Note: the PDK is modified. The flow below ran on ASAP7 with modified .lib files, in which the cells' delays, pin capacitances and power were randomly rescaled. The results are therefore not those of the original ASAP7. The other PDK files (.lef, .gds, wire RC) are unchanged.

### src/rtl/cpu_core_pkg.sv
// Shared definitions for the cpu_core multi-cycle load/store processor:
// opcodes, instruction field positions, FSM states and small helpers.
package cpu_core_pkg;

  localparam int OP_MSB = 31;
  localparam int OP_LSB = 28;
  localparam int RD_MSB = 27;
  localparam int RD_LSB = 24;
  localparam int RS_MSB = 23;
  localparam int RS_LSB = 20;
  localparam int RT_MSB = 19;
  localparam int RT_LSB = 16;
  localparam int IMM_MSB = 15;

  localparam logic [3:0] OP_NOP   = 4'h0;
  localparam logic [3:0] OP_ADD   = 4'h1;
  localparam logic [3:0] OP_SUB   = 4'h2;
  localparam logic [3:0] OP_AND   = 4'h3;
  localparam logic [3:0] OP_OR    = 4'h4;
  localparam logic [3:0] OP_XOR   = 4'h5;
  localparam logic [3:0] OP_ADDI  = 4'h6;
  localparam logic [3:0] OP_LUI   = 4'h7;
  localparam logic [3:0] OP_LOAD  = 4'h8;
  localparam logic [3:0] OP_STORE = 4'h9;
  localparam logic [3:0] OP_BEQ   = 4'hA;
  localparam logic [3:0] OP_BNE   = 4'hB;
  localparam logic [3:0] OP_JMP   = 4'hC;
  localparam logic [3:0] OP_SLT   = 4'hD;
  localparam logic [3:0] OP_MUL   = 4'hE;
  localparam logic [3:0] OP_HALT  = 4'hF;

  typedef enum logic [2:0] {
    ST_FETCH,
    ST_EXEC,
    ST_MEM,
    ST_WREL,
    ST_HALT
  } state_e;

  function automatic logic [31:0] sext16(input logic [15:0] v);
    return {{16{v[15]}}, v};
  endfunction

endpackage

### src/rtl/cpu_core_alu.sv
// Combinational ALU for cpu_core: result, equality and signed less-than.
// MUL is only present when CPU_MUL_EN is defined.
module cpu_core_alu
  import cpu_core_pkg::*;
(
  input  logic [3:0]  op_i,
  input  logic [31:0] a_i,
  input  logic [31:0] b_i,
  output logic [31:0] result_o,
  output logic        eq_o,
  output logic        lt_o
);

  always_comb begin
    // Address generation for LOAD/STORE and ADDI fall through to the adder
    result_o = a_i + b_i;
    case (op_i)
      OP_SUB: result_o = a_i - b_i;
      OP_AND: result_o = a_i & b_i;
      OP_OR:  result_o = a_i | b_i;
      OP_XOR: result_o = a_i ^ b_i;
      OP_LUI: result_o = {b_i[15:0], 16'h0000};
`ifdef CPU_MUL_EN
      OP_MUL: result_o = a_i * b_i;
`endif
      default: result_o = a_i + b_i;
    endcase
  end

  assign eq_o = (a_i == b_i);
  assign lt_o = ($signed(a_i) < $signed(b_i));

endmodule

### src/rtl/cpu_core.sv
// Multi-cycle 32-bit load/store CPU, sole master of the memory bus.
// Optional multiply on opcode E is enabled by defining CPU_MUL_EN.
module cpu_core
  import cpu_core_pkg::*;
#(
  parameter logic [31:0] RESET_PC = 32'h0,
  parameter int          NREGS    = 16
) (
  input  logic        clk,
  input  logic        reset,
  output logic        rw,
  output logic [31:0] address_bus,
  input  logic [31:0] data_from_mem,
  output logic [31:0] data_to_mem
);

  state_e      state_q;
  logic [31:0] pc_q, ir_q, addr_q, dout_q;
  logic        rw_q;
  logic        halted;
  logic [31:0] regs_q [NREGS];

  logic [3:0]  op, rd, rs, rt;
  logic [31:0] sx, rd_val, rs_val, rt_val;
  logic [31:0] alu_a, alu_b, alu_y, wb_d, pc_d;
  logic        eq, lt, is_branch, is_rtype, writes_rd;

  assign op = ir_q[OP_MSB:OP_LSB];
  assign rd = ir_q[RD_MSB:RD_LSB];
  assign rs = ir_q[RS_MSB:RS_LSB];
  assign rt = ir_q[RT_MSB:RT_LSB];
  assign sx = sext16(ir_q[IMM_MSB:0]);

  assign rd_val = (rd == 4'd0) ? 32'h0 : regs_q[rd];
  assign rs_val = (rs == 4'd0) ? 32'h0 : regs_q[rs];
  assign rt_val = (rt == 4'd0) ? 32'h0 : regs_q[rt];

  assign is_branch = (op == OP_BEQ) || (op == OP_BNE);
  assign is_rtype  = (op inside {OP_ADD, OP_SUB, OP_AND, OP_OR, OP_XOR, OP_SLT, OP_MUL});

  // Branches compare rd against rs; everything else uses rs with rt or the immediate
  assign alu_a = is_branch ? rd_val : rs_val;
  assign alu_b = is_branch ? rs_val : (is_rtype ? rt_val : sx);

  cpu_core_alu u_alu (
    .op_i    (op),
    .a_i     (alu_a),
    .b_i     (alu_b),
    .result_o(alu_y),
    .eq_o    (eq),
    .lt_o    (lt)
  );

  assign wb_d = (op == OP_SLT) ? {31'b0, lt} : alu_y;

  always_comb begin
    writes_rd = op inside {OP_ADD, OP_SUB, OP_AND, OP_OR, OP_XOR, OP_ADDI, OP_LUI, OP_SLT};
`ifdef CPU_MUL_EN
    if (op == OP_MUL) writes_rd = 1'b1;
`endif
  end

  always_comb begin
    pc_d = pc_q;
    if (op == OP_JMP)
      pc_d = {16'h0000, ir_q[IMM_MSB:0]};
    else if ((op == OP_BEQ && eq) || (op == OP_BNE && !eq))
      pc_d = pc_q + sx;
  end

  always_ff @(posedge clk) begin
    if (reset) begin
      state_q <= ST_FETCH;
      pc_q    <= RESET_PC;
      ir_q    <= '0;
      rw_q    <= 1'b1;
      addr_q  <= RESET_PC;
      dout_q  <= '0;
      halted  <= 1'b0;
      for (int i = 0; i < NREGS; i++) regs_q[i] <= '0;
    end else begin
      case (state_q)
        ST_FETCH: begin
          ir_q    <= data_from_mem;
          pc_q    <= pc_q + 32'd1;
          state_q <= ST_EXEC;
        end
        ST_EXEC: begin
          case (op)
            OP_LOAD: begin
              addr_q  <= alu_y;
              state_q <= ST_MEM;
            end
            OP_STORE: begin
              addr_q  <= alu_y;
              dout_q  <= rd_val;
              rw_q    <= 1'b0;
              state_q <= ST_MEM;
            end
            OP_HALT: begin
              halted  <= 1'b1;
              state_q <= ST_HALT;
            end
            default: begin
              if (writes_rd && rd != 4'd0) regs_q[rd] <= wb_d;
              pc_q    <= pc_d;
              addr_q  <= pc_d;
              state_q <= ST_FETCH;
            end
          endcase
        end
        ST_MEM: begin
          if (op == OP_LOAD) begin
            if (rd != 4'd0) regs_q[rd] <= data_from_mem;
            addr_q  <= pc_q;
            state_q <= ST_FETCH;
          end else begin
            // Close the write strobe but keep address/data for one more clock
            rw_q    <= 1'b1;
            state_q <= ST_WREL;
          end
        end
        ST_WREL: begin
          addr_q  <= pc_q;
          state_q <= ST_FETCH;
        end
        ST_HALT: state_q <= ST_HALT;
        default: state_q <= ST_FETCH;
      endcase
    end
  end

  assign rw          = rw_q;
  assign address_bus = addr_q;
  assign data_to_mem = dout_q;

endmodule

### config.mk
export PLATFORM = asap7
export DESIGN_NAME = cpu_core
export DESIGN_NICKNAME = d
export VERILOG_FILES = /design/src/rtl/cpu_core_pkg.sv /design/src/rtl/cpu_core_alu.sv /design/src/rtl/cpu_core.sv
export SDC_FILE = /design/constraint.sdc
export NUM_CORES = 2
export LEC_CHECK = 0
export ABC_AREA = 1
export BUFFER_PORTS_ARGS = -buffer_cell BUFx2_ASAP7_75t_R
export CAP_MARGIN = 20
export CORE_ASPECT_RATIO = 0.9
export CORE_MARGIN = 3
export CORE_UTILIZATION = 40
export CORNER = WC
export CTS_CLUSTER_DIAMETER = 20
export CTS_CLUSTER_SIZE = 24
export DETAILED_ROUTE_END_ITERATION = 16
export GPL_TIMING_DRIVEN = 0
export SLEW_MARGIN = 25
export SYNTH_ARGS = -nofsm -noshare
export SYNTH_HDL_FRONTEND = slang
export SYNTH_SLANG_ARGS = --single-unit
export WC_NLDM_LIB_FILES = /design/modified/asap7sc7p5t_AO_RVT_SS_nldm_211120.lib /design/modified/asap7sc7p5t_INVBUF_RVT_SS_nldm_220122.lib /design/modified/asap7sc7p5t_OA_RVT_SS_nldm_211120.lib /design/modified/asap7sc7p5t_SIMPLE_RVT_SS_nldm_211120.lib /design/modified/asap7sc7p5t_SEQ_RVT_SS_nldm_220123.lib
### constraint.sdc
# times in ps, capacitances in fF
create_clock -name clk -period 722 [get_ports clk]
set_input_delay 144.4 -clock clk [delete_from_list [all_inputs] [get_ports clk]]
set_output_delay 144.4 -clock clk [all_outputs]
set_load 0.5 [all_outputs]
### asap7_excerpts/config.mk
# From asap7/config.mk (excerpt)
# The design's config.mk overrides what is set with ?=.
export DONT_USE_CELLS          = *x1p*_ASAP7* *xp*_ASAP7*
export DONT_USE_CELLS          += SDF* ICG*
export IO_PLACER_H             ?= M4
export IO_PLACER_V             ?= M5
export MIN_ROUTING_LAYER       ?= M2
export MIN_CLK_ROUTING_LAYER   ?= M4
export MAX_ROUTING_LAYER       ?= M7
### asap7_excerpts/tech.lef
# From asap7/lef/asap7_tech_1x_201209.lef (excerpt)
LAYER M1
  TYPE ROUTING ;
  DIRECTION VERTICAL ;
  PITCH 0.036 ;
  WIDTH 0.018 ;
END M1
LAYER M2
  TYPE ROUTING ;
  DIRECTION HORIZONTAL ;
  WIDTH 0.018 ;
  PITCH 0.045 0.036 ;
END M2
LAYER M3
  TYPE ROUTING ;
  DIRECTION VERTICAL ;
  PITCH 0.036 ;
  WIDTH 0.018 ;
END M3
LAYER M4
  TYPE ROUTING ;
  DIRECTION HORIZONTAL ;
  PITCH 0.048 ;
  WIDTH 0.024 ;
END M4
LAYER M5
  TYPE ROUTING ;
  DIRECTION VERTICAL ;
  PITCH 0.048 ;
  WIDTH 0.024 ;
END M5
LAYER M6
  TYPE ROUTING ;
  DIRECTION HORIZONTAL ;
  PITCH 0.064 ;
  WIDTH 0.032 ;
END M6
LAYER M7
  TYPE ROUTING ;
  DIRECTION VERTICAL ;
  PITCH 0.064 ;
  WIDTH 0.032 ;
  TYPE ROUTING ;
  DIRECTION VERTICAL ;
END M7
# From asap7/lef/asap7sc7p5t_28_R_1x_220121a.lef (excerpt)
SITE asap7sc7p5t
  CLASS CORE ;
  SIZE 0.054 BY 0.270 ;
END asap7sc7p5t
### asap7_excerpts/setRC.tcl
# From asap7/setRC.tcl (excerpt)
# kohm/um and fF/um, for estimates until the routed wires are extracted.
set_layer_rc -layer M2 -resistance 4.62311E-02 -capacitance 1.84542E-01
set_layer_rc -layer M3 -resistance 3.63251E-02 -capacitance 1.53955E-01
set_layer_rc -layer M4 -resistance 2.03083E-02 -capacitance 1.89434E-01
set_layer_rc -layer M5 -resistance 1.93005E-02 -capacitance 1.71593E-01
set_layer_rc -layer M6 -resistance 1.18619E-02 -capacitance 1.76146E-01
set_layer_rc -layer M7 -resistance 1.25311E-02 -capacitance 1.47030E-01
set_wire_rc -signal -resistance 3.23151E-02 -capacitance 1.73323E-01
set_wire_rc -clock -resistance 5.13971E-02 -capacitance 1.44549E-01
### asap7_excerpts/modified/cells.lib
/* modified .lib (not the original values) */
/* An excerpt, not the whole library; the values are the modified ones that the flow read. Cells:
   for some kinds of gate, the type with the most total area after synthesis. It also covers part of
   the worst setup path after synthesis. Some of that path's arcs have their delay table, with only
   the index points near the path's slews and loads. Where several tables fit an arc's edges, the
   slowest sets its delay; tables that set no delay on this path are left out. Further tables are
   examples, with their first few index points only. All files have the units and conditions of the
   first. Everything else is left out. */
/* /design/modified/asap7sc7p5t_AO_RVT_SS_nldm_211120.lib (modified) */
library (asap7sc7p5t_AO_RVT_SS_nldm_211120) {
  delay_model : table_lookup;
  capacitive_load_unit (1,ff);
  leakage_power_unit : "1pW";
  time_unit : "1ps";
  voltage_unit : "1V";
  nom_voltage : 0.63;
  lu_table_template (delay_template_7x7_x1) {
    variable_1 : input_net_transition;
    variable_2 : total_output_net_capacitance;
  }
  cell (AO21x1_ASAP7_75t_R) {
    area : 0.08748;
    leakage_power () {
      value : 2058.29;
    }
    pin (Y) {
      direction : output;
      function : "(A1 * A2) + (B)";
      max_capacitance : 46.08;
    }
    pin (A1) {
      direction : input;
      capacitance : 0.504216;
    }
    pin (A2) {
      direction : input;
      capacitance : 0.517687;
    }
    pin (B) {
      direction : input;
      capacitance : 0.518558;
    }
  }
  cell (AO22x1_ASAP7_75t_R) {
    area : 0.13122;
    pin (Y) {
      direction : output;
      function : "(A1 * A2) + (B1 * B2)";
      max_capacitance : 46.08;
      timing () {
        related_pin : "B1";
        timing_sense : positive_unate;
        timing_type : combinational;
        when : "(!A1 * A2 * B2)";
        cell_fall (delay_template_7x7_x1) {
          index_1 ("5, 10, 20");
          index_2 ("0.72, 1.44");
          values ( \
            "33.228, 37.7465", \
            "34.3593, 38.8567", \
            "36.8981, 41.413" \
          );
        }
      }
    }
    pin (A1) {
      direction : input;
      capacitance : 0.340467;
    }
    pin (A2) {
      direction : input;
      capacitance : 0.373065;
    }
    pin (B1) {
      direction : input;
      capacitance : 0.362414;
    }
    pin (B2) {
      direction : input;
      capacitance : 0.387473;
    }
  }
}
/* /design/modified/asap7sc7p5t_INVBUF_RVT_SS_nldm_220122.lib (modified) */
library (asap7sc7p5t_INVBUF_RVT_SS_nldm_211120) {
  lu_table_template (delay_template_7x7_x1) {
    variable_1 : input_net_transition;
    variable_2 : total_output_net_capacitance;
  }
  cell (BUFx2_ASAP7_75t_R) {
    area : 0.0729;
    leakage_power () {
      value : 2263.08;
    }
    pin (Y) {
      direction : output;
      function : "A";
      max_capacitance : 92.16;
      timing () {
        related_pin : "A";
        timing_sense : positive_unate;
        timing_type : combinational;
        cell_rise (delay_template_7x7_x1) {
          index_1 ("40, 80, 160");
          index_2 ("2.88, 5.76, 11.52");
          values ( \
            "28.5572, 35.1386, 47.7908", \
            "35.5888, 42.2564, 54.9979", \
            "45.3606, 52.079, 64.8972" \
          );
        }
      }
    }
    pin (A) {
      direction : input;
      capacitance : 0.460915;
    }
  }
  cell (INVx1_ASAP7_75t_R) {
    area : 0.04374;
    leakage_power () {
      value : 601.084;
    }
    pin (Y) {
      direction : output;
      function : "!A";
      max_capacitance : 46.08;
      timing () {
        related_pin : "A";
        timing_sense : negative_unate;
        timing_type : combinational;
        cell_fall (delay_template_7x7_x1) {
          index_1 ("10, 20, 40");
          index_2 ("0.72, 1.44, 2.88");
          values ( \
            "6.12349, 8.21975, 12.512", \
            "8.12599, 10.5306, 14.7978", \
            "10.9574, 14.3554, 19.4738" \
          );
        }
      }
    }
    pin (A) {
      direction : input;
      capacitance : 0.4688;
    }
  }
}
/* /design/modified/asap7sc7p5t_OA_RVT_SS_nldm_211120.lib (modified) */
library (asap7sc7p5t_OA_RVT_SS_nldm_211120) {
  lu_table_template (delay_template_7x7_x1) {
    variable_1 : input_net_transition;
    variable_2 : total_output_net_capacitance;
  }
  power_lut_template (power_template_7x7_x1) {
    variable_1 : input_transition_time;
    variable_2 : total_output_net_capacitance;
  }
  cell (OAI21x1_ASAP7_75t_R) {
    area : 0.11664;
    leakage_power () {
      value : 2539.25;
    }
    pin (Y) {
      direction : output;
      function : "(!A1 * !A2) + (!B)";
      max_capacitance : 46.08;
      timing () {
        related_pin : "A1";
        timing_sense : negative_unate;
        timing_type : combinational;
        cell_fall (delay_template_7x7_x1) {
          index_1 ("10, 20, 40");
          index_2 ("0.72, 1.44");
          values ( \
            "6.0277, 7.66825", \
            "7.20735, 8.9602", \
            "8.96955, 11.0447" \
          );
        }
      }
      internal_power () {
        related_pin : "B";
        when : "(!A1 * A2)";
        rise_power (power_template_7x7_x1) {
          index_1 ("5, 10");
          index_2 ("0.72, 1.44, 2.88");
          values ( \
            "0.312376, 0.316284, 0.319714", \
            "0.306823, 0.310723, 0.316253" \
          );
        }
      }
    }
    pin (A1) {
      direction : input;
      capacitance : 1.16191;
    }
    pin (A2) {
      direction : input;
      capacitance : 0.988035;
    }
    pin (B) {
      direction : input;
      capacitance : 1.31934;
    }
  }
}
/* /design/modified/asap7sc7p5t_SIMPLE_RVT_SS_nldm_211120.lib (modified) */
library (asap7sc7p5t_SIMPLE_RVT_SS_nldm_211120) {
  lu_table_template (delay_template_7x7_x1) {
    variable_1 : input_net_transition;
    variable_2 : total_output_net_capacitance;
  }
  power_lut_template (power_template_7x7_x1) {
    variable_1 : input_transition_time;
    variable_2 : total_output_net_capacitance;
  }
  cell (AND3x1_ASAP7_75t_R) {
    area : 0.08748;
    leakage_power () {
      value : 1357.02;
    }
    pin (Y) {
      direction : output;
      function : "(A * B * C)";
      max_capacitance : 46.08;
      timing () {
        related_pin : "B";
        timing_sense : positive_unate;
        timing_type : combinational;
        cell_rise (delay_template_7x7_x1) {
          index_1 ("10, 20");
          index_2 ("0.72, 1.44, 2.88");
          values ( \
            "23.4061, 27.3565, 34.2211", \
            "25.0321, 28.9682, 35.839" \
          );
        }
      }
    }
    pin (A) {
      direction : input;
      capacitance : 0.488315;
    }
    pin (B) {
      direction : input;
      capacitance : 0.454908;
    }
    pin (C) {
      direction : input;
      capacitance : 0.454205;
    }
  }
  cell (FAx1_ASAP7_75t_R) {
    area : 0.20412;
    leakage_power () {
      value : 3305.18;
    }
    pin (CON) {
      direction : output;
      function : "(!A * !B) + (!A * !CI) + (!B * !CI)";
      max_capacitance : 46.08;
      timing () {
        related_pin : "A";
        timing_sense : negative_unate;
        timing_type : combinational;
        when : "(B * !CI)";
        cell_rise (delay_template_7x7_x1) {
          index_1 ("10, 20");
          index_2 ("0.72, 1.44, 2.88");
          values ( \
            "23.9612, 31.2257, 45.6232", \
            "26.2971, 33.5874, 47.9714" \
          );
        }
      }
    }
    pin (SN) {
      direction : output;
      function : "(A * B * !CI) + (A * !B * CI) + (!A * B * CI) + (!A * !B * !CI)";
      max_capacitance : 46.08;
    }
    pin (A) {
      direction : input;
      capacitance : 1.71505;
    }
    pin (B) {
      direction : input;
      capacitance : 1.87657;
    }
    pin (CI) {
      direction : input;
      capacitance : 1.42402;
    }
  }
  cell (NAND2x1_ASAP7_75t_R) {
    area : 0.08748;
    leakage_power () {
      value : 815.92;
    }
    pin (Y) {
      direction : output;
      function : "(!A) + (!B)";
      max_capacitance : 46.08;
      timing () {
        related_pin : "B";
        timing_sense : negative_unate;
        timing_type : combinational;
        cell_rise (delay_template_7x7_x1) {
          index_1 ("10, 20");
          index_2 ("1.44, 2.88");
          values ( \
            "13.2393, 19.854", \
            "15.6238, 22.3068" \
          );
        }
      }
    }
    pin (A) {
      direction : input;
      capacitance : 0.684425;
    }
    pin (B) {
      direction : input;
      capacitance : 0.684089;
    }
  }
  cell (NOR2x1_ASAP7_75t_R) {
    area : 0.08748;
    leakage_power () {
      value : 1433.68;
    }
    pin (Y) {
      direction : output;
      function : "(!A * !B)";
      max_capacitance : 46.08;
      timing () {
        related_pin : "A";
        timing_sense : negative_unate;
        timing_type : combinational;
        cell_rise (delay_template_7x7_x1) {
          index_1 ("5, 10");
          index_2 ("0.72, 1.44, 2.88");
          values ( \
            "10.0402, 13.3883, 20.0113", \
            "11.2153, 14.5882, 21.2385" \
          );
        }
      }
      internal_power () {
        related_pin : "B";
        rise_power (power_template_7x7_x1) {
          index_1 ("5, 10, 20");
          index_2 ("0.72, 1.44");
          values ( \
            "0.182644, 0.185302", \
            "0.177747, 0.180936", \
            "0.173797, 0.176391" \
          );
        }
      }
    }
    pin (A) {
      direction : input;
      capacitance : 0.73336;
    }
    pin (B) {
      direction : input;
      capacitance : 0.74541;
    }
  }
  cell (OR3x1_ASAP7_75t_R) {
    area : 0.08748;
    leakage_power () {
      value : 1141.65;
    }
    pin (Y) {
      direction : output;
      function : "(A) + (B) + (C)";
      max_capacitance : 46.08;
      timing () {
        related_pin : "A";
        timing_sense : positive_unate;
        timing_type : combinational;
        cell_rise (delay_template_7x7_x1) {
          index_1 ("5, 10");
          index_2 ("0.72, 1.44, 2.88");
          values ( \
            "17.3257, 21.7149, 30.1256", \
            "18.8964, 23.3072, 31.7575" \
          );
        }
      }
    }
    pin (A) {
      direction : input;
      capacitance : 0.433851;
    }
    pin (B) {
      direction : input;
      capacitance : 0.403613;
    }
    pin (C) {
      direction : input;
      capacitance : 0.404025;
    }
  }
  cell (XOR2x2_ASAP7_75t_R) {
    area : 0.16038;
    leakage_power () {
      value : 5694.35;
    }
    pin (Y) {
      direction : output;
      function : "(A * !B) + (!A * B)";
      max_capacitance : 92.16;
      timing () {
        related_pin : "A";
        timing_sense : positive_unate;
        timing_type : combinational;
        when : "!B";
        cell_rise (delay_template_7x7_x1) {
          index_1 ("5, 10");
          index_2 ("1.44, 2.88");
          values ( \
            "28.833, 34.1623", \
            "30.1043, 35.4223" \
          );
        }
      }
    }
    pin (A) {
      direction : input;
      capacitance : 0.889618;
    }
    pin (B) {
      direction : input;
      capacitance : 0.946214;
    }
  }
}
/* /design/modified/asap7sc7p5t_SEQ_RVT_SS_nldm_220123.lib (modified) */
library (asap7sc7p5t_SEQ_RVT_SS_nldm_220123) {
  lu_table_template (delay_template_7x7) {
    variable_1 : input_net_transition;
    variable_2 : total_output_net_capacitance;
  }
  power_lut_template (passive_power_template_7x1) {
    variable_1 : input_transition_time;
  }
  cell (DFFHQNx1_ASAP7_75t_R) {
    area : 0.2916;
    leakage_power () {
      value : 3588.99;
    }
    pin (QN) {
      direction : output;
      function : "IQN";
      max_capacitance : 46.08;
      timing () {
        related_pin : "CLK";
        timing_sense : non_unate;
        timing_type : rising_edge;
        cell_fall (delay_template_7x7) {
          index_1 ("5, 10");
          index_2 ("0.72, 1.44");
          values ( \
            "37.9188, 42.4883", \
            "38.9159, 43.4831" \
          );
        }
      }
    }
    pin (CLK) {
      direction : input;
      capacitance : 0.451104;
      internal_power () {
        when : "(!D * !QN)";
        fall_power (passive_power_template_7x1) {
          index_1 ("5, 10");
          values ( \
            "0.455815, 0.453691" \
          );
        }
      }
    }
    pin (D) {
      direction : input;
      capacitance : 0.529973;
    }
    ff (IQN,IQNN) {
      clocked_on : "CLK";
      next_state : "!D";
    }
  }
}
# results with the modified .lib
* After elaboration in Yosys (flattened, before gate mapping) *
Memory sizes are Yosys's and may differ from the RTL's. A register that Yosys moved wholly into a read port is not among the register bits.
Cells that the tools add are included.

word-level totals
  memories kept = 1
  register bits = 132
  RAM bits = 512
  output and inout port bits = 65
  word-level logic and storage cells = 107
  bits of input ports = 34

memory list
  memory  words  width  read ports  clocked after memory_dff  wr ports  line            RTL
  regs_q  16     32     3           3                         16        cpu_core.sv:21  logic [31:0] regs_q [NREGS];

cells by class
  reductions and logical operators = 23
  eq/ne operators = 25
  add/subtract/negate cells = 4
  bitwise operators = 4
  muxes and demuxes = 43
  magnitude comparators = 1

operators by type and width
  operator                 number
  $mux W32                 13
  $pmux W32 S5             1
  $pmux W32 S2             2
  $pmux W32 S3             1
  $add A32 B32 Y32         2
  $add A32 B1 Y32 const B  1
  $and A32 B32 Y32         1
  $eq A32 B32 Y1           1
  $eq A4 B4 Y1 const B     8
  $lt A32 B32 Y1           1
  $or A32 B32 Y32          1
  $reduce_or A32 Y1        1
  $sub A32 B32 Y32         1
  $xor A32 B32 Y32         1
  $mux W4                  7
  $eq A4 B3 Y1 const B     4
  $mux W1                  15
  $logic_not A4 Y1         3
  $pmux W3 S4              1
  $ne A2 B2 Y1 const B     5
  $eq A4 B2 Y1 const B     2
  $reduce_bool A8 Y1       1
  $reduce_bool A7 Y1       1
  $eq A3 B2 Y1 const B     2
  18 further kinds         24

* Depth between registers and ports, before layout *
  depth in word-level cells = 12
  mapped depth = 33

* Modules after synthesis *
From an unflattened synthesis, not the netlist that was laid out.

unflattened totals
  cell total of the unflattened synthesis = 7310
  area total of the unflattened synthesis = 797.307 µm²

by module, submodules not included
  module        times used  cells each  area each (µm²)  seq. area each (µm²)
  cpu_core      1           6045        681.921          181.958
  cpu_core_alu  1           1265        115.386          0.000

* Worst setup path after synthesis *
No wires, ideal clock.

  path type = flip-flop to flip-flop
  start point = register (tool-made name)
  end point = memory regs_q[3][1]
  data required time = 717.0 ps
  stages on the path, launching flop included = 24
  path slack = 179.8 ps
  clock period less this slack = 542.2 ps
  arrival time = 537.2 ps
  path buffers = 6
  cell sequence = DFFHQNx1 -> BUFx6f -> BUFx12f -> BUFx6f -> BUFx4f -> BUFx3 -> NAND2x1 -> AND3x1 -> OAI21x1 -> OAI21x1 -> OAI21x1 -> NAND2x1 -> INVx1 -> NAND2x1 -> INVx1 -> FAx1 -> AO21x1 -> AO221x1 -> OAI22x1 -> INVx1 -> AO22x1 -> INVx1 -> BUFx2 -> OAI22x1

RTL lines
  item           line
  end, declared  cpu_core.sv:21

* Cells and area after synthesis, for the excerpt's cell types *
instances and area
  library cell      number  area (µm²)
  OAI21x1           1787    208.436
  DFFHQNx1          624     181.958
  NOR2x1            1122    98.153
  NAND2x1           1049    91.767
  INVx1             1460    63.860
  AO21x1            219     19.158
  BUFx2             248     18.079
  XOR2x2            65      10.425
  AND3x1            116     10.148
  OR3x1             53      4.636
  AO22x1            15      1.968
  FAx1              4       0.816
  other types (34)  1344    167.306
  all cells         8106    876.710

* Worst setup path after synthesis, arc by arc *
No wires, ideal clock.

start of the path
  path type = flip-flop to flip-flop
  clock arrival at the launching flip-flop = 0.0 ps

arc by arc
  library cell  timing arc  edges         input transition (ps)  fanout  load capacitance (fF)  cell delay (ps)
  DFFHQNx1      CLK -> QN   rise -> fall  0.0                    1       1.02                   38.8
  BUFx6f        A -> Y      fall -> fall  19.0                   4       4.86                   20.9
  BUFx12f       A -> Y      fall -> fall  10.6                   10      9.44                   19.0
  BUFx6f        A -> Y      fall -> fall  10.9                   10      7.91                   21.1
  BUFx4f        A -> Y      fall -> fall  14.0                   10      9.03                   26.0
  BUFx3         A -> Y      fall -> fall  20.1                   10      6.77                   27.8
  NAND2x1       A -> Y      fall -> rise  20.2                   1       0.45                   13.0
  AND3x1        B -> Y      rise -> rise  13.2                   1       1.16                   26.4
  OAI21x1       A1 -> Y     rise -> fall  17.6                   1       1.15                   8.0
  OAI21x1       A1 -> Y     fall -> rise  11.0                   2       2.32                   13.6
  OAI21x1       A1 -> Y     rise -> fall  22.2                   1       0.66                   7.3
  NAND2x1       A -> Y      fall -> rise  8.9                    3       1.87                   16.8
  INVx1         A -> Y      rise -> fall  25.8                   2       1.37                   11.4
  NAND2x1       B -> Y      fall -> rise  12.1                   2       1.79                   15.3
  INVx1         A -> Y      rise -> fall  25.3                   1       1.71                   12.4
  FAx1          A -> CON    fall -> rise  13.9                   2       1.42                   31.9
  FAx1          CON -> SN   rise -> fall  56.9                   1       0.50                   19.7
  AO21x1        A1 -> Y     fall -> fall  26.9                   1       0.44                   30.4
  AO221x1       C -> Y      fall -> fall  11.8                   1       1.01                   43.1
  OAI22x1       B1 -> Y     fall -> rise  19.7                   2       0.97                   11.5
  INVx1         A -> Y      rise -> fall  16.9                   1       0.36                   6.3
  AO22x1        B1 -> Y     fall -> fall  5.4                    1       0.47                   31.7
  INVx1         A -> Y      fall -> rise  13.6                   6       5.55                   26.9
  BUFx2         A -> Y      rise -> rise  50.0                   10      10.17                  46.6
  OAI22x1       B1 -> Y     rise -> fall  52.7                   1       0.52                   11.3

at the end point
  arrival time = 537.2 ps
  data required time = 717.0 ps
  path slack = 179.8 ps

# results with the modified .lib
==> impl_metrics.tcl <==
set metrics [dict create \
    yosys-top-cells-area "OAI21x1 (24%), DFFHQNx1 (21%), NOR2x1 (11%)" \
    fin_skew_ps 14.0 \
    dr.pass1.iters 5 \
    vias_per_cell 9.25 \
    grt_pass1_wl_um 52000 \
    critPathMaxFanout 10 \
    rsz0062_at_grt "no" \
    path_class "reg -> reg" \
    layout-drive-gt1-share_pct 15.6 \
    crit_path_max_incr_delay_ps 54 \
    final_nets 8273 \
    syn_avg_cell_area_sq_um 0.108 \
    gr-total-overflow 0 \
    synth_commonest_cells "OAI21x1 (1787), INVx1 (1460), NOR2x1 (1122)" \
    die_w_um 55.3 \
    final-max-slew-violation-count 0 \
    dpl.hpwl_um 30400 \
    critPathTopFamily "buffers and inverters" \
    fin_tns_setup_ps 0 \
    max_slew_margin_pct 44.6 \
    num_antenna_cells 0 \
    cts_made_buffers 30 \
    cts.clk_slew.worst_paths_ps 17 \
    vdd_ir_drop_max_mv 2.33 \
    vias 79900 \
    post_cts_resize_count 0 \
    yosys.cell_count.top_type "OAI21x1" \
    synth-seq-cells 624 \
    status "finished clean" \
    clockBufferDepth 3 \
    cp_slowest_cell "BUFx2" \
    cp.depth 29 \
    clock_latency_ps 96 \
    endpoint_kind "register" \
    critPathMostFrequentCell "OAI21x1" \
    synth_cells 8106 \
    htree_levels 1 \
    wl_per_cell_um 4.69 \
    worst-path-buf-inv 12 \
    leakage_uw 13.0 \
    min_path_type "reg -> reg" \
    gp_congestion 0.725 \
    yosysTopAreaCellShare_pct 23.8 \
    hold_viol_final 0 \
    m3_length_um 17100 \
    initial_core_util_pct 40.4 \
    drc 0 \
    max_cap_viol_count 0 \
    ctsHoldBuffers 0 \
    finalSetupViolCount 0 \
    cts_sinks 624 \
    worstPathArrival_ps 787 \
    timing.final.crit_share_pct 98.5 \
    powerDensity_nw_per_um2 4130 \
    ff2ff_path_depth 29 \
    grtUsageTotal_pct 16.5 \
    syn-cell-area_sq_um 877 \
    grt_max_degree 25 \
    tightest_slew_ps 177 \
    fmax_ghz 1.41 \
    cts_setup_buffers 0 \
    io_pins 99 \
    cts_tree "built" \
    syn_nets 8144 \
    drtIter0Drc 1463 \
    utilization_pct 41.9 \
    core_area_sq_um 2170 \
    yosys.area.top_type "OAI21x1" \
    postRouteAntennaNets 0 \
    cts_root_buf "BUFx16f" \
    min_period_ps 711 \
    die_h_um 50.4 \
    row_count 163 \
    syn2layout_area_growth_pct 3.73 \
    synth.yosys.seq_area_share_pct 20.8 \
    wirelength_um 40500 \
    synth_cell_type_count 46 \
    synth_ff_type "DFFHQNx1" \
    grt_pass1_vias 63500 \
    async_flop_share_pct 0 \
    required_ps 798 \
    synth.yosys.warnings 1 \
    wl_m4_um 8220 \
    worstHoldPathCells 1 \
    drt-m2-wl_um 12700 \
    numPortBuffers 97 \
    startpoint_type "register" \
    dieArea_sq_um 2790 \
]
## flip-flops by register name, summed over array words and instances, names as in the netlist, named ones only
register / count
data_to_mem: 32
ir_q: 32
address_bus: 32
pc_q: 32
state_q: 3
rw: 1
regs_q: 480
## path summary, 6_finish.rpt
path	start	slack (ps)	endpoint
setup / recovery	register	11	regs_q[9][16]
setup reg to reg	register	11	regs_q[9][16]
hold reg to reg	regs_q[4][23]	39	regs_q[4][23]
hold / removal	regs_q[4][23]	39	regs_q[4][23]
## area by class of cell
| type | instances | area (sq um) |
|---|---|---|
| inverters | 1541 | 68.9 |
| clock inverters | 3 | 0.977 |
| repair buffers | 97 | 7.07 |
| clock buffers | 30 | 12.8 |
| fillers | 11400 | 1260 |
| flip-flops and latches | 624 | 182 |
| multi-input cells | 5372 | 569 |
| plain buffers | 569 | 57.2 |
| well taps | 408 | 11.9 |
## cell families after synthesis
logic type / Yosys count / share of synthesized area (%)
AO/OA/AOI/OAI: 2730 / 36.9
XOR/XNOR: 78 / 1.43
adder cells (fa/ha/maj): 7 / 0.138
buffers and inverters: 2110 / 14.4
flip-flops: 624 / 20.8
AND/OR/NAND/NOR: 2557 / 26.4
## cell usage in the layout, fill, tap and decap left out, drive strengths merged, types with 12 or more instances in the layout
cell type / count
OA211: 69
BUF: 696
OAI21: 1787
OA31: 14
OR2: 46
AO221: 17
NAND2: 1097
XOR2: 66
AO21: 219
AND3: 116
OA21: 158
NOR2: 1152
OR3: 53
NOR3: 16
AO22: 15
AND2: 51
OAI22: 390
DFFHQN: 624
INV: 1542
AOI21: 45
XNOR2: 12
NAND3: 21
## per-layer routing
layer,share of wire [%],vias to the layer above,global-route usage (%)
M1,-,25900,-
M2,31,43300,34.0
M3,42,8902,30.0
M4,20,1624,12.0
M5,5.7,189,5.31
M6,0.51,10,0
M7,0.035,-,0
## power breakdown
group	switching (uW)	internal [uW]	leakage [uW]
Clock	301	331	0.357
Combinational	1540	692	10.8
Sequential	20.2	857	1.82
Total	1870	1880	13.0
## through the flow
stage	setup slack [ps]	instances	hold WS (ps)	area [sq um]	power [uW]
after global placement	48.7	8611	38.7	896	3060
after global routing	9.41	8644	39.1	909	3790
after detailed placement	49.9	8611	38.8	896	3070
final	10.6	8644	38.8	909	3760
after floorplan	180	8106	37.2	877	2600
after CTS	37.4	8644	38.9	909	3670
Note: power is estimated with default switching activity, not from simulation.
